==> config.mk <==
export PLATFORM = asap7
export DESIGN_NAME = neighbor_rule_stage
export DESIGN_NICKNAME = d
export VERILOG_FILES = /design/src/rtl/life_pkg.sv /design/src/rtl/life_rule.sv /design/src/rtl/neighbor_rule_stage.sv
export SDC_FILE = /design/constraint.sdc
export NUM_CORES = 1
export LEC_CHECK = 0
export ABC_AREA = 1
export BUFFER_PORTS_ARGS = -buffer_cell BUFx4_ASAP7_75t_R
export CORE_UTILIZATION = 59
export CORNER = BC
export DETAILED_ROUTE_END_ITERATION = 16
export HOLD_SLACK_MARGIN = 6.0
export PLACE_DENSITY_LB_ADDON = 0.3
export RECOVER_POWER = 100
export REMOVE_ABC_BUFFERS = 1
export SLEW_MARGIN = 0
export SYNTH_ARGS = -nofsm -noshare
export SYNTH_HDL_FRONTEND = slang
export SYNTH_HIERARCHICAL = 1
export SYNTH_MINIMUM_KEEP_SIZE = 0
export SYNTH_SLANG_ARGS = --single-unit
==> constraint.sdc <==
# times in ps, capacitances in fF
create_clock -name clk -period 270 [get_ports clk]
set_clock_uncertainty 20 [all_clocks]
set_input_delay 27 -clock clk [delete_from_list [all_inputs] [get_ports clk]]
set_output_delay 27 -clock clk [all_outputs]
set_load 2 [all_outputs]
==> src/rtl/life_pkg.sv <==
// life_pkg: shared types and rule constants for the Game-of-Life neighbour stage.
// The optional macro LIFE_HIGHLIFE_EN is used by life_rule. It is not used here.
package life_pkg;

   // A total neighbour count can be 0..8 after combining two partial sums.
   typedef logic [3:0] count_t;

   // Each partial sum comes from an upstream 2-bit-to-3-bit adder.
   typedef logic [2:0] partial_t;

   localparam count_t   BIRTH_CNT     = 4'd3;
   localparam count_t   BIRTH_ALT_CNT = 4'd6;
   localparam count_t   SURVIVE_LO    = 4'd2;
   localparam count_t   SURVIVE_HI    = 4'd3;
   localparam partial_t PARTIAL_MAX   = 3'd4;

   // Widen both partials before adding them, so the carry is kept (no truncation).
   function automatic count_t add_partials(input partial_t a, input partial_t b);
      return {1'b0, a} + {1'b0, b};
   endfunction

endpackage

==> src/rtl/life_rule.sv <==
// life_rule: combinational next-state rule for one cell.
// Default rule: B3/S23.
// Defining LIFE_HIGHLIFE_EN selects B36/S23, which adds birth on 6 neighbours.
module life_rule
   import life_pkg::*;
(
   input  logic   alive,
   input  count_t count,
   output logic   next_alive,
   output logic   born,
   output logic   died
);

   logic birth;
   logic survive;

`ifdef LIFE_HIGHLIFE_EN
   assign birth = (count == BIRTH_CNT) || (count == BIRTH_ALT_CNT);
`else
   assign birth = (count == BIRTH_CNT);
`endif

   assign survive = (count >= SURVIVE_LO) && (count <= SURVIVE_HI);

   // A dead cell can only be born and a live cell can only survive.
   // Because of this, the birth counts never keep a live cell alive.
   always_comb begin
      next_alive = alive ? survive : birth;
      born       = !alive && next_alive;
      died       = alive && !next_alive;
   end

endmodule

==> src/rtl/neighbor_rule_stage.sv <==
// neighbor_rule_stage: two-stage valid/ready pipeline.
//   Stage S1 adds the two partial neighbour counts.
//   Stage S2 applies the life rule.
// Per-generation statistics are kept at the output handshake.
// The rule variant is chosen by the LIFE_HIGHLIFE_EN macro inside life_rule.
module neighbor_rule_stage
   import life_pkg::*;
#(
   parameter int CNT_W = 16
) (
   input  logic             clk,
   input  logic             rst_n,
   input  logic             in_valid,
   output logic             in_ready,
   input  logic [2:0]       in_sum_lo,
   input  logic [2:0]       in_sum_hi,
   input  logic             in_alive,
   input  logic             in_last,
   output logic             out_valid,
   input  logic             out_ready,
   output logic             out_alive,
   output logic [3:0]       out_count,
   output logic             out_born,
   output logic             out_died,
   output logic             out_last,
   output logic [CNT_W-1:0] gen_count,
   output logic [CNT_W-1:0] pop_final,
   output logic             extinct,
   output logic             count_err
);

   // run holds in_ready low during reset.
   // It rises on the first clock edge after reset is released.
   logic             run;
   logic             s1_valid;
   count_t           s1_count;
   logic             s1_alive;
   logic             s1_last;
   logic [CNT_W-1:0] pop_acc;

   logic             s2_ready;
   logic             s1_adv;
   logic             in_fire;
   logic             out_fire;
   logic             partial_err;
   logic             rule_alive;
   logic             rule_born;
   logic             rule_died;
   logic [CNT_W-1:0] pop_next;

   assign s2_ready    = !out_valid || out_ready;
   assign s1_adv      = s1_valid && s2_ready;
   assign in_ready    = run && (!s1_valid || s2_ready);
   assign in_fire     = in_valid && in_ready;
   assign out_fire    = out_valid && out_ready;
   assign partial_err = (in_sum_lo > PARTIAL_MAX) || (in_sum_hi > PARTIAL_MAX);

   // The population count saturates so that a very large generation pins at the maximum value.
   assign pop_next = (pop_acc == '1) ? pop_acc : pop_acc + CNT_W'(out_alive);

   life_rule u_rule (
      .alive      (s1_alive),
      .count      (s1_count),
      .next_alive (rule_alive),
      .born       (rule_born),
      .died       (rule_died)
   );

   // S1: capture the combined neighbour count and the cell flags.
   always_ff @(posedge clk or negedge rst_n) begin
      if (!rst_n) begin
         run      <= 1'b0;
         s1_valid <= 1'b0;
         s1_count <= '0;
         s1_alive <= 1'b0;
         s1_last  <= 1'b0;
      end else begin
         run <= 1'b1;
         if (in_fire) begin
            s1_valid <= 1'b1;
            s1_count <= add_partials(in_sum_lo, in_sum_hi);
            s1_alive <= in_alive;
            s1_last  <= in_last;
         end else if (s1_adv) begin
            s1_valid <= 1'b0;
         end
      end
   end

   // S2: register the rule result.
   // The payload is held while the output is stalled.
   always_ff @(posedge clk or negedge rst_n) begin
      if (!rst_n) begin
         out_valid <= 1'b0;
         out_alive <= 1'b0;
         out_count <= '0;
         out_born  <= 1'b0;
         out_died  <= 1'b0;
         out_last  <= 1'b0;
      end else if (s1_adv) begin
         out_valid <= 1'b1;
         out_alive <= rule_alive;
         out_count <= s1_count;
         out_born  <= rule_born;
         out_died  <= rule_died;
         out_last  <= s1_last;
      end else if (out_fire) begin
         out_valid <= 1'b0;
      end
   end

   // Generation statistics are updated on output handshakes.
   // The error flag is sticky and is set on bad partial sums at the input.
   always_ff @(posedge clk or negedge rst_n) begin
      if (!rst_n) begin
         pop_acc   <= '0;
         pop_final <= '0;
         gen_count <= '0;
         extinct   <= 1'b0;
         count_err <= 1'b0;
      end else begin
         if (in_fire && partial_err) begin
            count_err <= 1'b1;
         end
         if (out_fire) begin
            if (out_last) begin
               pop_final <= pop_next;
               pop_acc   <= '0;
               gen_count <= gen_count + CNT_W'(1);
               extinct   <= (pop_next == '0);
            end else begin
               pop_acc <= pop_next;
            end
         end
      end
   end

endmodule

==> impl_metrics.toml, run 1 <==
[global_route]
grt_max_degree = 68
grt_pass1_vias = 3665
grt_usage = 0.0915
grt_pass1_wl_um = 1660
overflow = 0

[final_layout]
diodes = 0
nets = 581
drive_above_1_share = 0.278
final_cells = 644
stdcell_area_um2 = 70.6
area_growth_pct = 23.4

[pwr]
power_per_cell_area_nw_per_um2 = 17500
totalPowerFinal_mw = 1.23
power_leakage_nw = 34.4
ir_worst_vdd_uv = 5040

[route]
initialDrtViolationCount = 134
drt_first_pass_iters = 4
drcViolationCount = 0
totalWireLength_um = 976
vias_per_cell = 5.93
wl_per_cell_um = 1.52
final_antenna_net_count = 0
num_vias = 3817

[sta]
min_period_ps = 257
worstMarginPinSlew_ps = 224
setup_viol = 0
finalCritPeriodShare = 0.950
finalMaxSlewViolations = 0
max_slew_margin = 0.300
fmax_mhz = 3900
rsz0062_at_grt = "false"
hold_viol_final = 0

[placement]
dp.cells = 599
dp_hpwl_um = 726
portBuffers = 55
postPlaceCellArea_um2 = 67.4
place.gp.congestion = 0.557

[yosys]
synth_area_leader_cell = "DFFASRHQNx1"
synth_comb_area_leader = "simple AND/OR/NAND/NOR gates"
synthesis.area_um2 = 57.2
synth_seq_cells = 67
yosys.cell_count.top_type = "INVx1"
ys_types = 30
synthSimpleGateAreaFrac = 0.262
synth_warnings = 33
yosys.area_share.xor_xnor = 0.0476
netlist_instances = 410
synth.yosys.seq_area_share = 0.444
synth-compound-area-share = 0.157
synth_fa_ha_area_frac = 0.00713
synth_top_area_frac = 0.444
avgSynthCellArea_um2 = 0.140
async_reset_ff_frac = 1.00
ys_top_cells_by_area = "DFFASRHQNx1, NOR2x1, AO21x1, INVx1, XOR2x2"
synthFlopType = "DFFASRHQNx1"
synthTopCellsByCount = "INVx1, DFFASRHQNx1, NOR2x1"

[clock_network]
root_buffer = "BUFx2"
cts-htree-levels = 3
clock_path_buffers = 2
cts_num_sinks = 67
clk-insertion-delay-late_ps = 47
cts_tree = "built"
cts_made_buffers = 9
cts_setup_buffers = 0
clk_pin_slew_worst_paths_ps = 28

[critical_path]
reg2reg_setup_slack_ps = 13
arrival_ps = 270
cp_max_fo = 9
worst_ep_required_time_ps = 283
endpoint_kind = "flop"
worstSetupPathType = "reg2reg"
start_kind = "flop"

[floorplan]
rows = 36
design.die.area_um2 = 140
coreArea_um2 = 95.0
initial_core_util = 0.603
dieHeight_um = 11.8
ioPinCount = 56
dieWidth_um = 11.8

[status]
status = "completed"

[worst_hold_path]
hold_class = "in2reg"

[run]
maxCapViolations = 0
[timing repair]
action                    CTS  global route
hold buffers               28             1
hold endpoints to repair   79             1
gates resized for setup     0             0
[sequential cells by signal, indices dropped and copies added (netlist names), 4 cells and up]
register	cells
gen_count	16
pop_acc	16
pop_final	16
out_count	4
s1_count	4
[through the flow]
stage	utilization	hold slack, ps	setup slack (ps)	TNS, ps
finish	0.743	10.1	13.5	0
global route	0.743	7.09	3.20	0
CTS	0.745	7.55	16.1	0
detailed placement	0.709	18.1	21.9	0
global placement	0.709	17.3	24.9	0
floorplan	-	-9.90	-35.1	-242
[layer usage]
layer  share of wire  global-route usage  wire [um]
M2              0.34               0.191        331
M3              0.54               0.196        524
M4             0.094              0.0395         92
M5             0.027              0.0214         26
M6                 0                   0          0
M7                 0                   0          0
[cell families (layout without fill, tap and decap cells)]
logic type	Yosys count	after routing
xor gates and xnor gates	17	17
and+or+nand+nor	147	147
AOI/OAI and AO/OA	85	85
adders and majority gates	2	2
buffers and inverters	91	186
DFF	67	67
other	1	68
[layout by cell type, fill, tap and decap left out]
cell,n
INVx5,2
AO22x1,10
OA211x2,1
BUFx2,40
OR3x1,1
BUFx6f,1
AO21x1,39
AOI21x1,10
FAx1,2
BUFx4,55
NOR3x1,8
OA21x2,5
NAND3x1,6
AND3x1,7
OAI21x1,16
OR4x1,2
AND2x2,13
TIEHIx1,68
AND2x4,1
DFFASRHQNx1,67
BUFx12,1
NOR2x2,8
NAND2x1,28
INVx3,4
OAI22x1,3
AOI22x1,1
BUFx3,5
INVx1,78
AND4x1,1
XOR2x2,17
NAND2x2,6
NOR2x1,66
[area by class of cell]
| class | count | area [um2] |
|---|---|---|
| tie cells | 68 | 2.97 |
| flip-flops and latches | 67 | 25.4 |
| repair buffers | 91 | 8.38 |
| fillers | 480 | 24.4 |
| clock buffers | 11 | 0.962 |
| clock inverters | 5 | 0.423 |
| inverters | 79 | 3.48 |
| well taps | 72 | 2.10 |
| multi-input cells | 251 | 26.9 |
[where the power goes]
part	leakage (nW)	switching, mW	internal [mW]
registers	7.26	0.0762	0.403
logic	26.2	0.258	0.267
clock network	0.973	0.144	0.0863
[worst paths after layout]
kind	from	cells past startpoint	end
setup / recovery	pop_acc[0]	10	extinct
hold / removal	in_sum_lo[2]	5	s1_count[2]
setup reg to reg	pop_acc[0]	10	extinct
hold reg to reg	gen_count[12]	1	gen_count[12]
max in group asynchronous	rst_n	3	out_alive
min in group asynchronous	rst_n	3	pop_final[8]
[critical path, cell delays in order (launching register included)]
cell	delay (ps)
DFFASRHQNx1	70
NOR2x2	18
NAND2x2	18
NOR2x1	16
NAND2x2	25
INVx3	15
NOR2x2	11
XOR2x2	23
NOR2x1	9
NAND2x1	8
OAI21x1	9
Power figures use the tool's default switching activity.
==> inputs of run 2 (changes only) <==
==> constraint.sdc (replaced) <==
# times in ps, capacitances in fF
create_clock -name clk -period 270 [get_ports clk]
set_clock_uncertainty 20 [all_clocks]
set_input_delay 54 -clock clk [delete_from_list [all_inputs] [get_ports clk]]
set_output_delay 54 -clock clk [all_outputs]
set_load 2 [all_outputs]
==> run 2 against run 1 <==
Effect of this change: combinational power down 1%; sequential share of layout area up 1.1 points; global-route usage shrank 0.19 points; sequential power about the same; critical path type unchanged; design area is 3.0% lower; register-to-register slack about the same; largest cell class unchanged; worst setup slack gained 0.074 ps.
==> impl_metrics.toml, run 2 (synthesized netlist as in run 1, its figures left out) <==
[status]
status = "completed"

[placement]
postPlaceCellArea_um2 = 67.5
place.gp.congestion = 0.560
dp_hpwl_um = 734
portBuffers = 55

[sta]
setup_viol = 0
fmax_mhz = 3900
setup_tns_ps = 0
finalCritPeriodShare = 0.950
max_slew_margin = 0.222
hold_viol_final = 0
holdWs_ps = 10.5
worstMarginPinSlew_ps = 249
rsz0062_at_grt = "false"
finalMaxSlewViolations = 0
min_period_ps = 256

[route]
wl_m3_um = 489
drcViolationCount = 0
num_vias = 3688
initialDrtViolationCount = 51
m4_length_um = 92
final_antenna_net_count = 0
m2Wirelength_um = 319
vias_per_cell = 5.98
totalWireLength_um = 934
wl_per_cell_um = 1.51
drt_first_pass_iters = 3

[clock_network]
clk-insertion-delay-late_ps = 47
clk_pin_slew_worst_paths_ps = 25
ctsResizeCount = 0
root_buffer = "BUFx2"
cts-htree-levels = 3
cts_num_sinks = 67
cts_tree = "built"
cts_setup_buffers = 0
ctsHoldBuffers = 0
cts_made_buffers = 9
clock_path_buffers = 2

[final_layout]
multiInputGateArea_um2 = 26.9
diodes = 0
layout_common_cells = "INVx1, TIEHIx1, DFFASRHQNx1"
stdcell_area_um2 = 68.5
nets = 555
utilization = 0.721
ff_latch_area_um2 = 25.4
area_growth_pct = 19.7
fillCellCount = 519
layout_commonest_cell = "INVx1"
drive_above_1_share = 0.242
top_regs = "gen_count x16, pop_acc x16, pop_final x16"

[critical_path]
crit_start = "pop_acc[0]"
endpoint_kind = "flop"
arrival_ps = 270
cp_max_fo = 10
worst_ep_required_time_ps = 284
start_kind = "flop"
worstSetupPathType = "reg2reg"
reg2reg_from = "pop_acc[0]"

[floorplan]
ioPinCount = 56
dieHeight_um = 11.8
initial_core_util = 0.603
coreArea_um2 = 95.0
dieWidth_um = 11.8
design.die.area_um2 = 140
rows = 36

[worst_hold_path]
hold_class = "in2reg"
hold_start = "out_ready"

[global_route]
grt_usage = 0.0897
overflow = 0
grt_max_degree = 68
grt_pass1_wl_um = 1630
grt_pass1_vias = 3662

[pwr]
power_leakage_nw = 33.0
p_seq_frac = 0.400
share_comb_of_total_power = 0.432
power_per_cell_area_nw_per_um2 = 17500
pwr-share-clk = 0.168
p_int_mw = 0.722
power_switching_share = 0.396
ir_worst_vdd_uv = 5290
p_sw_mw = 0.474

[run]
maxCapViolations = 0
==> run 2: changes by cell type in the layout (fill, tap and decap cells not counted), sizes merged <==
cell	before	now
INV	84	85
BUF	102	74
==> run 2: worst paths after layout <==
check                                end  slack, ps  depth (start not counted)
setup / recovery                 extinct         14                         10
hold / removal                 out_valid         11                          3
setup reg to reg                 extinct         14                         10
hold reg to reg                count_err         18                          1
max in group asynchronous    pop_acc[10]        139                          2
min in group asynchronous  gen_count[11]         25                          2
==> run 2: area by class of cell <==
cell class              count  area share
tie cells                  68      0.0434
clock buffers               9     0.00958
clock inverters             6     0.00724
inverters                  79      0.0509
well taps                  72      0.0306
repair buffers             65      0.0949
multi-input cells         251       0.393
flip-flops and latches     67       0.371
==> run 2: worst max-delay path: stages (launching register included) <==
cell	delay [ps]
DFFASRHQNx1	70
NOR2x2	18
NAND2x2	19
NOR2x2	13
NAND2x2	23
INVx3	14
NOR2x1	14
XOR2x2	24
NOR2x1	9
NAND2x1	8
OAI21x1	10
==> run 2: per-stage QoR <==
step / setup slack, ps / std cells / total power, mW
floorplan: -35.1 / 465 / 0.824
global placement: 23.9 / 601 / 1.00
detailed placement: 19.2 / 601 / 1.01
CTS: 15.3 / 616 / 1.20
global route: 4.72 / 617 / 1.24
finish: 13.6 / 617 / 1.20
==> run 2: routing by layer <==
| layer | vias to the layer above | share of wire | track usage |
|---|---|---|---|
| M5 | 0 | 0.034 | 0.0307 |
| M2 | 1992 | 0.34 | 0.187 |
| M3 | 201 | 0.52 | 0.191 |
| M7 | - | 0 | 0 |
| M4 | 37 | 0.099 | 0.0305 |
| M1 | 1458 | - | - |
| M6 | 0 | 0 | 0 |
==> run 2: power by group through the flow <==
stage / sequential, mW / combinational (mW) / clock (mW)
after floorplan: 0.490 / 0.334 / 0
after global placement: 0.486 / 0.515 / 0
after detailed placement: 0.488 / 0.519 / 0
after CTS: 0.479 / 0.521 / 0.203
after global routing: 0.484 / 0.541 / 0.217
final: 0.478 / 0.517 / 0.201
